File: src/rtl/cpu8_pkg.sv
// Shared definitions for the 8-bit CPU register bank: geometry and clear-sequencer state encoding.
package cpu8_pkg;

  localparam int unsigned REG_ADDR_W = 5;
  localparam int unsigned REG_COUNT  = 32;

  typedef enum logic {
    IDLE  = 1'b0,
    CLEAR = 1'b1
  } rf_state_e;

endpackage

File: src/rtl/regfile32_nbit_if.sv
// Register-bank port bundle: write port, two read ports and the clear handshake.
interface regfile32_nbit_if #(
  parameter int unsigned N = 8
);
  import cpu8_pkg::*;

  logic                  we;
  logic [REG_ADDR_W-1:0] waddr;
  logic [N-1:0]          wdata;
  logic [REG_ADDR_W-1:0] raddr_a;
  logic [REG_ADDR_W-1:0] raddr_b;
  logic [N-1:0]          rdata_a;
  logic [N-1:0]          rdata_b;
  logic                  clr_req;
  logic                  busy;
  logic                  clr_done;

  modport master (
    output we, waddr, wdata, raddr_a, raddr_b, clr_req,
    input  rdata_a, rdata_b, busy, clr_done
  );

  modport slave (
    input  we, waddr, wdata, raddr_a, raddr_b, clr_req,
    output rdata_a, rdata_b, busy, clr_done
  );

endinterface

File: src/rtl/regfile_clr_seq.sv
// Clear sequencer: walks every register address once, one per cycle, and flags busy/done.
module regfile_clr_seq
  import cpu8_pkg::*;
(
  input  logic                  clk,
  input  logic                  rst_n,
  input  logic                  clr_req,
  output logic                  busy,
  output logic                  clr_done,
  output logic                  clr_active,
  output logic [REG_ADDR_W-1:0] clr_addr
);

  rf_state_e             state_q, state_d;
  logic [REG_ADDR_W-1:0] cnt_q, cnt_d;
  logic                  busy_q, busy_d;
  logic                  clr_done_q, clr_done_d;

  always_ff @(posedge clk or negedge rst_n) begin
    if (!rst_n) begin
      state_q    <= IDLE;
      cnt_q      <= '0;
      busy_q     <= 1'b0;
      clr_done_q <= 1'b0;
    end else begin
      state_q    <= state_d;
      cnt_q      <= cnt_d;
      busy_q     <= busy_d;
      clr_done_q <= clr_done_d;
    end
  end

  always_comb begin
    state_d    = state_q;
    cnt_d      = cnt_q;
    busy_d     = busy_q;
    clr_done_d = 1'b0;
    case (state_q)
      IDLE: begin
        if (clr_req) begin
          state_d = CLEAR;
          cnt_d   = '0;
          busy_d  = 1'b1;
        end
      end
      CLEAR: begin
        // Counter wraps to zero naturally after the last entry.
        cnt_d = cnt_q + REG_ADDR_W'(1);
        if (cnt_q == REG_ADDR_W'(REG_COUNT - 1)) begin
          state_d    = IDLE;
          busy_d     = 1'b0;
          clr_done_d = 1'b1;
        end
      end
      default: state_d = IDLE;
    endcase
  end

  assign busy       = busy_q;
  assign clr_done   = clr_done_q;
  assign clr_active = (state_q == CLEAR);
  assign clr_addr   = cnt_q;

endmodule

File: src/rtl/regfile32_nbit.sv
// 32-entry N-bit register bank with two registered read ports, write-through bypass and a clear sequencer.
// Define REGFILE_ZERO_REG_EN to hardwire entry 0 to zero.
module regfile32_nbit
  import cpu8_pkg::*;
#(
  parameter int unsigned N      = 8,
  parameter int unsigned ADDR_W = REG_ADDR_W
) (
  input  logic               clk,
  input  logic               rst_n,
  regfile32_nbit_if.slave    bus
);

`ifdef REGFILE_ZERO_REG_EN
  localparam bit ZERO_REG = 1'b1;
`else
  localparam bit ZERO_REG = 1'b0;
`endif

  logic              clr_active;
  logic [ADDR_W-1:0] clr_addr;
  logic              busy;
  logic              clr_done;
  logic              wr_en;
  logic [N-1:0]      mem_q [REG_COUNT];
  logic [N-1:0]      mem_d [REG_COUNT];
  logic [N-1:0]      rdata_a_q, rdata_a_d;
  logic [N-1:0]      rdata_b_q, rdata_b_d;

  regfile_clr_seq u_clr_seq (
    .clk        (clk),
    .rst_n      (rst_n),
    .clr_req    (bus.clr_req),
    .busy       (busy),
    .clr_done   (clr_done),
    .clr_active (clr_active),
    .clr_addr   (clr_addr)
  );

  always_ff @(posedge clk or negedge rst_n) begin
    if (!rst_n) begin
      for (int unsigned i = 0; i < REG_COUNT; i++) mem_q[i] <= '0;
      rdata_a_q <= '0;
      rdata_b_q <= '0;
    end else begin
      mem_q     <= mem_d;
      rdata_a_q <= rdata_a_d;
      rdata_b_q <= rdata_b_d;
    end
  end

  // A clear in progress or starting this cycle swallows the write.
  always_comb begin
    wr_en = bus.we & ~clr_active & ~bus.clr_req;
    if (ZERO_REG && bus.waddr == ADDR_W'(0)) wr_en = 1'b0;

    mem_d = mem_q;
    if (wr_en)      mem_d[bus.waddr] = bus.wdata;
    if (clr_active) mem_d[clr_addr]  = '0;
  end

  // Read mux: stored value, overridden by same-cycle write, then by the entry being cleared.
  always_comb begin
    rdata_a_d = mem_q[bus.raddr_a];
    if (wr_en && bus.waddr == bus.raddr_a)       rdata_a_d = bus.wdata;
    if (clr_active && clr_addr == bus.raddr_a)   rdata_a_d = '0;
    if (ZERO_REG && bus.raddr_a == ADDR_W'(0))   rdata_a_d = '0;

    rdata_b_d = mem_q[bus.raddr_b];
    if (wr_en && bus.waddr == bus.raddr_b)       rdata_b_d = bus.wdata;
    if (clr_active && clr_addr == bus.raddr_b)   rdata_b_d = '0;
    if (ZERO_REG && bus.raddr_b == ADDR_W'(0))   rdata_b_d = '0;
  end

  assign bus.rdata_a  = rdata_a_q;
  assign bus.rdata_b  = rdata_b_q;
  assign bus.busy     = busy;
  assign bus.clr_done = clr_done;

endmodule

File: src/flat_wrapper.sv
// flat-port wrapper written by rule: the top's interface ports become plain ports
module regfile32_nbit_flat import cpu8_pkg::*;
#(
  parameter int unsigned N      = 8,
  parameter int unsigned ADDR_W = REG_ADDR_W
)
  (clk, rst_n, bus_we, bus_waddr, bus_wdata, bus_raddr_a, bus_raddr_b, bus_clr_req, bus_rdata_a, bus_rdata_b, bus_busy, bus_clr_done);
  regfile32_nbit_if #(.N(N)) bus_i ();
  input  logic clk;
  input  logic rst_n;
  input wire logic [$bits(bus_i.we)-1:0] bus_we;
  input wire logic [$bits(bus_i.waddr)-1:0] bus_waddr;
  input wire logic [$bits(bus_i.wdata)-1:0] bus_wdata;
  input wire logic [$bits(bus_i.raddr_a)-1:0] bus_raddr_a;
  input wire logic [$bits(bus_i.raddr_b)-1:0] bus_raddr_b;
  input wire logic [$bits(bus_i.clr_req)-1:0] bus_clr_req;
  output wire logic [$bits(bus_i.rdata_a)-1:0] bus_rdata_a;
  output wire logic [$bits(bus_i.rdata_b)-1:0] bus_rdata_b;
  output wire logic [$bits(bus_i.busy)-1:0] bus_busy;
  output wire logic [$bits(bus_i.clr_done)-1:0] bus_clr_done;
  assign bus_i.we = bus_we;
  assign bus_i.waddr = bus_waddr;
  assign bus_i.wdata = bus_wdata;
  assign bus_i.raddr_a = bus_raddr_a;
  assign bus_i.raddr_b = bus_raddr_b;
  assign bus_i.clr_req = bus_clr_req;
  assign bus_rdata_a = bus_i.rdata_a;
  assign bus_rdata_b = bus_i.rdata_b;
  assign bus_busy = bus_i.busy;
  assign bus_clr_done = bus_i.clr_done;
  regfile32_nbit #(.N(N), .ADDR_W(ADDR_W)) u_core (.clk(clk), .rst_n(rst_n), .bus(bus_i));
endmodule
File: config.mk
export PLATFORM = ihp-sg13g2
export DESIGN_NAME = regfile32_nbit_flat
export DESIGN_NICKNAME = d
export VERILOG_FILES = /design/src/rtl/cpu8_pkg.sv /design/src/rtl/regfile32_nbit_if.sv /design/src/rtl/regfile_clr_seq.sv /design/src/rtl/regfile32_nbit.sv /design/src/flat_wrapper.sv
export SDC_FILE = /design/constraint.sdc
export NUM_CORES = 1
export LEC_CHECK = 0
export BUFFER_PORTS_ARGS = -buffer_cell sg13g2_buf_2
export CELL_PAD_IN_SITES_DETAIL_PLACEMENT = 0
export CELL_PAD_IN_SITES_GLOBAL_PLACEMENT = 1
export CORE_ASPECT_RATIO = 1.75
export CORE_MARGIN = 30
export CORE_UTILIZATION = 30
export DETAILED_ROUTE_END_ITERATION = 6
export GPL_TIMING_DRIVEN = 0
export HOLD_SLACK_MARGIN = 0.08
export PLACE_DENSITY = 0.57
export SLEW_MARGIN = 10
export SYNTH_ARGS = -nofsm -noshare
export SYNTH_HDL_FRONTEND = slang
export SYNTH_SLANG_ARGS = --single-unit
File: constraint.sdc
create_clock -name clk -period 1.95 [get_ports clk]
set_clock_uncertainty 0.05 [all_clocks]
set_input_delay 0.195 -clock clk [delete_from_list [all_inputs] [get_ports clk]]
set_output_delay 0.195 -clock clk [all_outputs]
set_load 0.02 [all_outputs]
==> flow_summary.json, run 1 <==
{
  "status": "finished, violations left",
  "violations": "setup timing",
  "grt_overflow": 0,
  "die_y_um": 485,
  "dr.first_iter.drc_count": 1715,
  "dr_wl_metal3_um": 40200,
  "cts-root-buf": "buf_16",
  "worstPathRequired_ps": 1930,
  "layout_worst_path_cycle_share_pct": 101,
  "power_density_nw_per_um2": 466,
  "finalWorstSetupSlack_ps": -24.7,
  "layout-drive-gt1-share_pct": 12.0,
  "groute.usage.overall_pct": 10.3,
  "tightest_slew_ps": 589,
  "rsz0062_at_grt": "no",
  "leakagePower_nw": 4420,
  "worstHoldPathCells": 4,
  "startpoint": "bus_raddr_b[1]",
  "wl_per_cell_um": 59.2,
  "clk_path_buf_depth": 3,
  "drv_cap": 0,
  "clk_latency_ps": 280,
  "setup_viol": 3,
  "yosys_warnings": 1,
  "reg2reg_from": "u_core.u_clr_seq.clr_active",
  "cp_max_fo": 8,
  "max_freq_ghz": 0.506,
  "yosysUniqueCellTypes": 34,
  "r2r_end": "u_core.mem_q[82]",
  "cts_made_buffers": 44,
  "io_pins": 45,
  "ys_seq_area_share_pct": 44.3,
  "n_antenna_cell": 0,
  "crit_path_end": "u_core.bus.rdata_b[5]",
  "grt_pass1_wl_um": 156000,
  "final_cell_count_no_fill": 1990,
  "ys_seq_elements": 280,
  "area_delta_synth_final_pct": 12.1,
  "syn_area_um2": 31000,
  "placedCellCount": 1941,
  "cts_setup_buffers": 0,
  "tapCellCount": 0,
  "hold_path.class": "primary input to flop",
  "r2r_cells": 11,
  "grt_pass1_vias": 15000,
  "hold_viol": 0,
  "vias_per_cell": 8.25,
  "drv_fanout": 0,
  "die_x_um": 303,
  "wl_um": 118000,
  "fin_crit_ps": 1970,
  "cts.sinks": 280,
  "syn_inst": 1752,
  "rows": 112,
  "rrSetupSlack_ps": 50,
  "dpl.hpwl_um": 96300,
  "dr_wl_metal4_um": 18000,
  "ant_nets": 0,
  "antenna_found_initial": 1,
  "drtPass1Iterations": 5,
  "cp-start-kind": "primary input",
  "fin_nets": 2014,
  "drc": 0,
  "grt_max_degree": 9,
  "cp_data_arrival_time_ps": 1960,
  "max-vdd-ir-drop_mv": 12.2,
  "gp_congestion": 0.585,
  "vias": 16400,
  "slew_violations": 0,
  "synth_nets": 1779,
  "min_from": "bus_clr_req",
  "finalPower_w": 0.0162,
  "ys.flop_type": "dfrbpq_1",
  "cts_htree_levels": 3,
  "metal2_length_um": 59600,
  "critical_path.endpoint_type": "flop",
  "cts_tree": "built",
  "clk_pin_slew_ps": 20,
  "fp.coreArea_um2": 103000,
  "max_slew_margin_pct": 76.5,
  "die_area_um2": 147000,
  "ctsHoldBuffers": 0,
  "crit_type": "primary input to flop",
  "initial_core_util_pct": 30.2,
  "syn_avg_cell_area_um2": 17.7,
  "port_buffers": 23
}
stage by stage:
step | util (%) | TNS (ps) | setup WS, ps | hold slack, ps | cell area, µm²
after floorplan | - | 0 | 631 | 230 | 31000
after global placement | 30.4 | -574170 | -2330 | 245 | 31200
after detailed placement | 31.5 | -32000 | -1040 | 250 | 32400
after CTS | 33.8 | 0 | 9.29 | 104 | 34700
after global routing | 33.8 | 0 | 3.77 | 114 | 34700
final | 33.8 | -41.9 | -24.7 | 157 | 34700
layer usage:
metal / GRT usage [%] / part of all wire (%)
Metal3: 12.2 / 34
Metal4: 3.57 / 15
Metal2: 27.5 / 51
Metal5: 0 / 0.16
final cells by class:
type | count | area (µm²)
Multi-Input combinational cell | 1233 | 14900
Clock buffer | 49 | 2220
Sequential cell | 280 | 13700
Buffer | 226 | 2280
Fill cell | 6619 | 67900
Inverter | 13 | 76.2
Timing Repair Buffer | 189 | 1530
Yosys cell counts, types with 2 or more instances:
| library cell | count | area, µm² |
|---|---|---|
| dfrbpq_1 | 280 | 13700 |
| nor3_1 | 13 | 118 |
| a221oi_1 | 16 | 232 |
| nand4_1 | 6 | 65.3 |
| buf_4 | 41 | 595 |
| xor2_1 | 13 | 189 |
| nor4_1 | 4 | 43.5 |
| nand3_1 | 76 | 689 |
| mux4_1 | 125 | 4760 |
| nand2_1 | 301 | 2180 |
| inv_1 | 10 | 54.4 |
| nor2b_1 | 29 | 263 |
| nor2_1 | 70 | 508 |
| a21oi_1 | 242 | 2200 |
| and2_1 | 31 | 281 |
| buf_8 | 13 | 307 |
| o21ai_1 | 116 | 1050 |
| nand3b_1 | 4 | 50.8 |
| buf_1 | 98 | 711 |
| and4_1 | 2 | 29.0 |
| nor3_2 | 2 | 32.7 |
| a21o_1 | 3 | 38.1 |
| or2_1 | 20 | 181 |
| xnor2_1 | 10 | 145 |
| mux2_1 | 40 | 726 |
| buf_2 | 74 | 671 |
| and3_1 | 4 | 50.8 |
| inv_2 | 3 | 21.8 |
| a22oi_1 | 35 | 380 |
| nand2b_1 | 67 | 608 |
logic make-up (layout without fill, tap and decap cells):
logic type      count (synthesis)  in the layout  share of synthesized area, %
simple gates                  633            633                          16.7
xor+xnor                       23             23                          1.08
mux                           165            165                          17.7
compound gates                412            412                          12.6
buf+inv                       239            477                          7.62
flops                         280            280                          44.3
worst min-delay path by stage:
stage,endpoint,slack [ps]
2_1_floorplan,u_core.mem_q[198],230
3_3_place_gp,u_core.u_clr_seq.busy,240
3_5_place_dp,u_core.u_clr_seq.busy,250
4_1_cts,u_core.u_clr_seq.clr_active,100
5_1_grt,u_core.u_clr_seq.clr_active,110
6_report,u_core.u_clr_seq.clr_active,160
worst max-delay path, cell delays in order:
cell	delay, ps
buf_2	140
buf_8	120
buf_2	220
buf_4	200
buf_4	190
mux4_1	210
nand4_1	190
and3_1	140
a221oi_1	370
power by group:
part,switching [W],internal (W)
Combinational,0.00144,0.000828
Sequential,0.000163,0.00816
Clock,0.00193,0.00365
what timing repair did:
item | CTS | global route
cloned | 0 | 0
resized for setup | 32 | 9
pin swaps | 1 | 1
setup endpoints to repair | 39 | 33
flip-flops by register name (all words and copies together), names as in the netlist:
register and flops:
u_core.bus.rdata_b 8, u_core.mem_q 256, u_core.bus.rdata_a 8, u_core.u_clr_seq.clr_active 1, u_core.u_clr_seq.clr_addr 5, u_core.u_clr_seq.clr_done 1
u_core.u_clr_seq.busy 1
cells in the final DEF, fill, tap and decap left out, types with 4 or more instances in the layout:
cell / count
nand2_1: 301
dfrbpq_1: 280
a21oi_1: 242
buf_1: 234
mux4_1: 125
buf_2: 118
o21ai_1: 116
nand3_1: 76
nor2_1: 70
nand2b_1: 67
buf_4: 49
buf_16: 49
mux2_1: 40
a22oi_1: 35
and2_1: 31
nor2b_1: 29
or2_1: 20
a221oi_1: 16
buf_8: 14
xor2_1: 13
nor3_1: 12
xnor2_1: 10
inv_1: 10
nand4_1: 6
nor4_1: 4
nand3b_1: 4
and3_1: 4
Note: power is estimated with default switching activity, not from simulation.
==> run 2: changes to the inputs <==
Settings changed: PLACE_DENSITY 0.57 to 0.63.
==> run 2 against run 1 <==
Net effect: the run now ends clean; critical path depth grew 3; maximum frequency rose by 1.3%; non-clock buffer count rose by 3; register-to-register slack better by 70 ps; combinational power down 2%; cell count grew 0.15%; core utilization about the same; first-iteration DRC count rose by 10%; sequential power is essentially flat; power fell by 0.43%; critical endpoint unchanged; largest cell class unchanged; highest routed layer unchanged.
==> flow_summary.json, run 2 (same netlist as run 1, synthesis figures left out) <==
{
  "worstPathRequired_ps": 1990,
  "layout_worst_path_cycle_share_pct": 100,
  "gr-usage-metal4_pct": 4.85,
  "grt_overflow": 0,
  "cp_data_arrival_time_ps": 1990,
  "critical_path_buf_inv_count": 7,
  "setup_viol": 0,
  "hold_viol": 0,
  "cts_htree_levels": 3,
  "min_to": "u_core.u_clr_seq.clr_active",
  "drtPass1Iterations": 6,
  "clk_path_buf_depth": 3,
  "layout-drive-gt1-share_pct": 12.0,
  "largest_reg_flops": 256,
  "drv_cap": 0,
  "cp_max_fo": 8,
  "final_common_cell": "nand2_1",
  "antenna_found_initial": 0,
  "fin_nets": 2017,
  "metal2_length_um": 54300,
  "gr-usage-metal3_pct": 11.7,
  "fp.coreArea_um2": 103000,
  "ctsHoldBuffers": 0,
  "cts_setup_buffers": 0,
  "r2r_end": "u_core.mem_q[92]",
  "clk_latency_ps": 290,
  "slew_violations": 0,
  "power_density_nw_per_um2": 463,
  "min_from": "bus_clr_req",
  "wl_um": 114000,
  "leakagePower_nw": 4420,
  "busiest_layer": "Metal2",
  "dr_wl_metal3_um": 38500,
  "vias": 16400,
  "vias_per_cell": 8.24,
  "max_stage_delay_ps": 230,
  "slowest_stage": "a221oi_1",
  "max-vdd-ir-drop_mv": 19.8,
  "crit_type": "primary input to flop",
  "dr.first_iter.drc_count": 1889,
  "io_pins": 45,
  "initial_core_util_pct": 30.2,
  "gp_congestion": 0.609,
  "groute.usage.overall_pct": 9.90,
  "rsz0062_at_grt": "no",
  "postLayoutCellArea_um2": 34700,
  "final_cell_mix": "301 x nand2_1, 280 x dfrbpq_1, 242 x a21oi_1, 238 x buf_1, 125 x mux4_1",
  "grt_max_degree": 9,
  "drc": 0,
  "rows": 112,
  "area_delta_synth_final_pct": 12.2,
  "die_x_um": 303,
  "regMostFlops": "u_core.mem_q",
  "grt_pass1_wl_um": 151000,
  "cp_top_family": "buffers and inverters",
  "holdWs_ps": 135,
  "max_freq_ghz": 0.513,
  "die_y_um": 485,
  "critical_path.endpoint_type": "flop",
  "use_metal2_pct": 25.1,
  "max_slew_margin_pct": 77.5,
  "ant_nets": 0,
  "reg2reg_from": "u_core.u_clr_seq.clr_active",
  "dpl.hpwl_um": 93200,
  "cp_cell_sequence": "buf_2, buf_8, buf_4, buf_8, buf_2, buf_4, buf_1, nor2_1, nor3_1, a21oi_1, and3_1, a221oi_1",
  "port_buffers": 23,
  "dr_wl_metal4_um": 20900,
  "r2r_cells": 11,
  "cp-start-kind": "primary input",
  "tapCellCount": 0,
  "cts-root-buf": "buf_16",
  "cts_made_buffers": 44,
  "clk_pin_slew_ps": 30,
  "cts.sinks": 280,
  "fin_crit_ps": 1950,
  "n_antenna_cell": 0,
  "worstHoldPathCells": 4,
  "postPlaceCellArea_um2": 32400,
  "grt_pass1_vias": 15300,
  "die_area_um2": 147000,
  "status": "finished, final reports clean",
  "cts_tree": "built",
  "rrSetupSlack_ps": 120,
  "dp_slack_ps": -902,
  "hold_path.class": "primary input to flop",
  "finalWorstSetupSlack_ps": 0.0231,
  "tightest_slew_ps": 565,
  "utilization_pct": 33.9,
  "wl_per_cell_um": 57.2,
  "drv_fanout": 0
}
## run 2: changes by cell type in the layout (fill, tap and decap cells not counted), sizes merged
cell and change:
buf +3
## run 2: timing repair
item	in CTS	in global routing
setup endpoints to repair	58	44
gates resized for setup	28	14
pin swaps	0	1
## run 2: cell type report
type / instances / area, µm²
Fill cell: 6602 / 67900
Inverter: 13 / 76.2
Buffer: 226 / 2280
Multi-Input combinational cell: 1233 / 14900
Sequential cell: 280 / 13700
Timing Repair Buffer: 192 / 1550
Clock buffer: 49 / 2220
## run 2: worst max path at each step
stage,slack [ps],startpoint,end,depth (start not counted)
floorplan,630,bus_raddr_b[0],u_core.bus.rdata_b[7],7
global placement,-2180,rst_n,u_core.mem_q[124],1
detailed placement,-900,bus_raddr_b[2],u_core.bus.rdata_b[5],11
CTS,6,bus_raddr_b[0],u_core.bus.rdata_b[5],12
global route,10,bus_raddr_a[2],u_core.bus.rdata_a[0],10
finish,0.02,bus_raddr_b[0],u_core.bus.rdata_b[5],12
## run 2: metrics by stage
step           TNS [ps]  cells  power (W)
2_1_floorplan         0   1752    0.00958
3_3_place_gp    -557500   1775     0.0105
3_5_place_dp     -31330   1944     0.0106
4_1_cts               0   1993     0.0161
5_1_grt               0   1993     0.0165
6_report              0   1993     0.0161
## run 2: where the power goes
part / total (W) / internal (W) / switching (W)
logic: 0.00222 / 0.000827 / 0.00139
clock network: 0.00557 / 0.00365 / 0.00191
registers: 0.00832 / 0.00816 / 0.000161
## run 2: worst register-to-register path: cells and delay by family (launching register included)
kind                   cells  stage delay [ps]
AO/OA/AOI/OAI              2              240
buffers and inverters      6              890
flip-flops                 1              180
AND/OR/NAND/NOR            3              330
## run 2: per-layer routing
layer,up-vias,share of wire (%)
Metal5,-,0.36
Metal3,1217,34
Metal2,8138,48
Metal4,66,18
Metal1,7008,-
==> run 3: changes to the inputs <==
Settings changed: ABC_AREA set to 1, PLACE_DENSITY 0.63 to 0.65.
Clock period 1.95 ns to 2.26 ns, I/O delays scaled along.
==> run 3 against run 2 <==
Net effect: the flow now finishes with violations (setup timing); worst hold slack gained 20 ps; power down 5.0%; synthesized area up 11%; highest routed layer unchanged; worst setup slack got worse by 95 ps; core utilization down 0.13 points; critical path depth increased by 2; clock power is 13% lower; count of clock-buffer cells in the layout unchanged; global-route usage grew 2.7 points; largest cell class unchanged; first-iteration DRC count increased by 49%.
==> flow_summary.json, run 3 <==
{
  "status": "finished, violations left",
  "violations": "setup timing",
  "multi_input_area_um2": 14400,
  "hold_path.class": "primary input to flop",
  "fillers": 7681,
  "metal2_length_um": 65800,
  "rows": 118,
  "setup_tns_ps": -598,
  "cts_made_buffers": 44,
  "initial_core_util_pct": 30.2,
  "final_cell_count_no_fill": 2771,
  "syn_area_um2": 34400,
  "grt_overflow": 0,
  "ant_nets": 0,
  "die_y_um": 508,
  "final_common_cell": "nand2_1",
  "max_freq_ghz": 0.425,
  "dp_slack_ps": -406,
  "power_density_nw_per_um2": 398,
  "clk_pin_slew_ps": 30,
  "crit_type": "primary input to flop",
  "dpl.hpwl_um": 128000,
  "cp-start-kind": "primary input",
  "cts-root-buf": "buf_16",
  "regMostFlops": "u_core.mem_q",
  "leakagePower_nw": 4910,
  "hold_viol": 0,
  "max_slew_margin_pct": 59.4,
  "yosys_warnings": 1,
  "layout_worst_path_cycle_share_pct": 104,
  "drc": 0,
  "grt_pass1_wl_um": 203000,
  "register_area_um2": 13700,
  "finalWorstSetupSlack_ps": -94.5,
  "clk_latency_ps": 300,
  "cts.sinks": 280,
  "die_x_um": 316,
  "final_cell_mix": "452 x nand2_1, 371 x nand3_1, 348 x o21ai_1, 348 x a21oi_1, 280 x dfrbpq_1",
  "synth.most_common_cell": "nand2_1",
  "synth_nets": 2510,
  "cp_max_fo": 8,
  "dr_wl_metal4_um": 37700,
  "die_area_um2": 161000,
  "syn_avg_cell_area_um2": 13.9,
  "io_pins": 45,
  "cts_setup_buffers": 0,
  "drv_fanout": 0,
  "ys_seq_area_share_pct": 39.9,
  "holdWs_ps": 155,
  "syn_inst": 2483,
  "tapCellCount": 0,
  "slew_violations": 0,
  "worstPathRequired_ps": 2370,
  "area_delta_synth_final_pct": 11.7,
  "synth_top_area_share_pct": 39.9,
  "dr.first_iter.drc_count": 2811,
  "tightest_slew_ps": 1020,
  "setup_viol": 9,
  "critical_path.endpoint_type": "flop",
  "port_buffers": 21,
  "cts_tree": "built",
  "wl_um": 157000,
  "antenna_found_initial": 1,
  "vias": 21700,
  "yosys-top-cells-area": "dfrbpq_1 40%, nand3_1 9.8%, nand2_1 9.5%, a21oi_1 9.2%, o21ai_1 9.2%",
  "placedCellCount": 2721,
  "fin_nets": 2795,
  "synthTopCellsByCount": "452 x nand2_1, 371 x nand3_1, 348 x a21oi_1, 348 x o21ai_1, 280 x dfrbpq_1",
  "largest_reg_flops": 256,
  "n_antenna_cell": 0,
  "dr_wl_metal3_um": 52000,
  "fp.coreArea_um2": 114000,
  "wl_per_cell_um": 56.6,
  "ys.flop_type": "dfrbpq_1",
  "yosysUniqueCellTypes": 26,
  "finalPower_w": 0.0153,
  "fin_crit_ps": 2350,
  "cp_data_arrival_time_ps": 2470,
  "drv_cap": 0,
  "synth_top_area_cell": "dfrbpq_1",
  "groute.usage.overall_pct": 12.6,
  "clk_path_buf_depth": 3,
  "rsz0062_at_grt": "no",
  "grt_max_degree": 9,
  "gp_congestion": 0.550,
  "grt_pass1_vias": 19200,
  "max-vdd-ir-drop_mv": 7.61,
  "layout-drive-gt1-share_pct": 12.8,
  "cts_htree_levels": 3,
  "drtPass1Iterations": 5,
  "vias_per_cell": 7.84,
  "ys_seq_elements": 280
}
run 3: cell count changes after synthesis, moves of 106 or more:
cell,delta
a21oi_1,+106
inv_1,+262
nand3_1,+295
mux4_1,-125
nand2_1,+151
o21ai_1,+232
run 3: critical path: stages:
cell and delay [ps]:
buf_2 90, buf_8 90, buf_1 190, buf_8 150, buf_1 330, buf_2 270
buf_1 370, nand3_1 150, nand3_1 60, nand3_1 210, nand3_1 120, nand2_1 80
nor2_1 70, nor2_1 60
run 3: final timing paths:
kind	start	end	slack [ps]	depth (start not counted)
worst max-delay path	bus_raddr_b[2]	u_core.bus.rdata_b[0]	-90	14
worst min-delay path	bus_wdata[6]	u_core.mem_q[6]	150	3
worst max register to register	u_core.u_clr_seq.clr_active	u_core.mem_q[230]	320	12
worst min register to register	u_core.u_clr_seq.busy	u_core.u_clr_seq.busy	250	2
max in group asynchronous	rst_n	u_core.mem_q[142]	630	6
min in group asynchronous	rst_n	u_core.mem_q[166]	640	3
run 3: cell type report:
| cell class | count | share of cell area (%) |
|---|---|---|
| Multi-Input combinational cell | 1654 | 37.4 |
| Clock buffer | 49 | 5.79 |
| Inverter | 281 | 4.03 |
| Sequential cell | 280 | 35.7 |
| Timing Repair Buffer | 239 | 4.65 |
| Buffer | 268 | 12.4 |
run 3: power by group:
group,internal [W],switching (W)
registers,0.00742,0.000207
clock network,0.00315,0.00169
logic,0.000785,0.00205
run 3: kinds of logic after synthesis:
family                 Yosys count  synth area share (%)
buffers and inverters          549                  18.3
XOR/XNOR                         8                 0.338
AND/OR/NAND/NOR                939                  22.7
AO/OA/AOI/OAI                  707                  18.7
flip-flops                     280                  39.9
run 3: timing repair:
item / 4_1_cts / 5_1_grt
gates resized for setup: 1 / 2
hold buffers: 1 / 0
endpoints found under the setup margin: 1 / 18
gates cloned: 0 / 0
hold endpoints to repair: 3 / 0
run 3: stage by stage:
step           cell area [µm²]  util (%)
4_1_cts                  38400      33.7
6_report                 38400      33.7
3_3_place_gp             34600      30.4
2_1_floorplan            34400         -
3_5_place_dp             36200      31.8
5_1_grt                  38400      33.7
run 3: routing by layer:
metal   global-route usage [%]  part of all wire (%)  vias to the layer above
Metal2                    29.5                    42                    10400
Metal1                       -                     -                     8993
Metal4                    8.07                    24                      143
Metal5                       0                  0.73                        -
Metal3                    14.9                    33                     2183
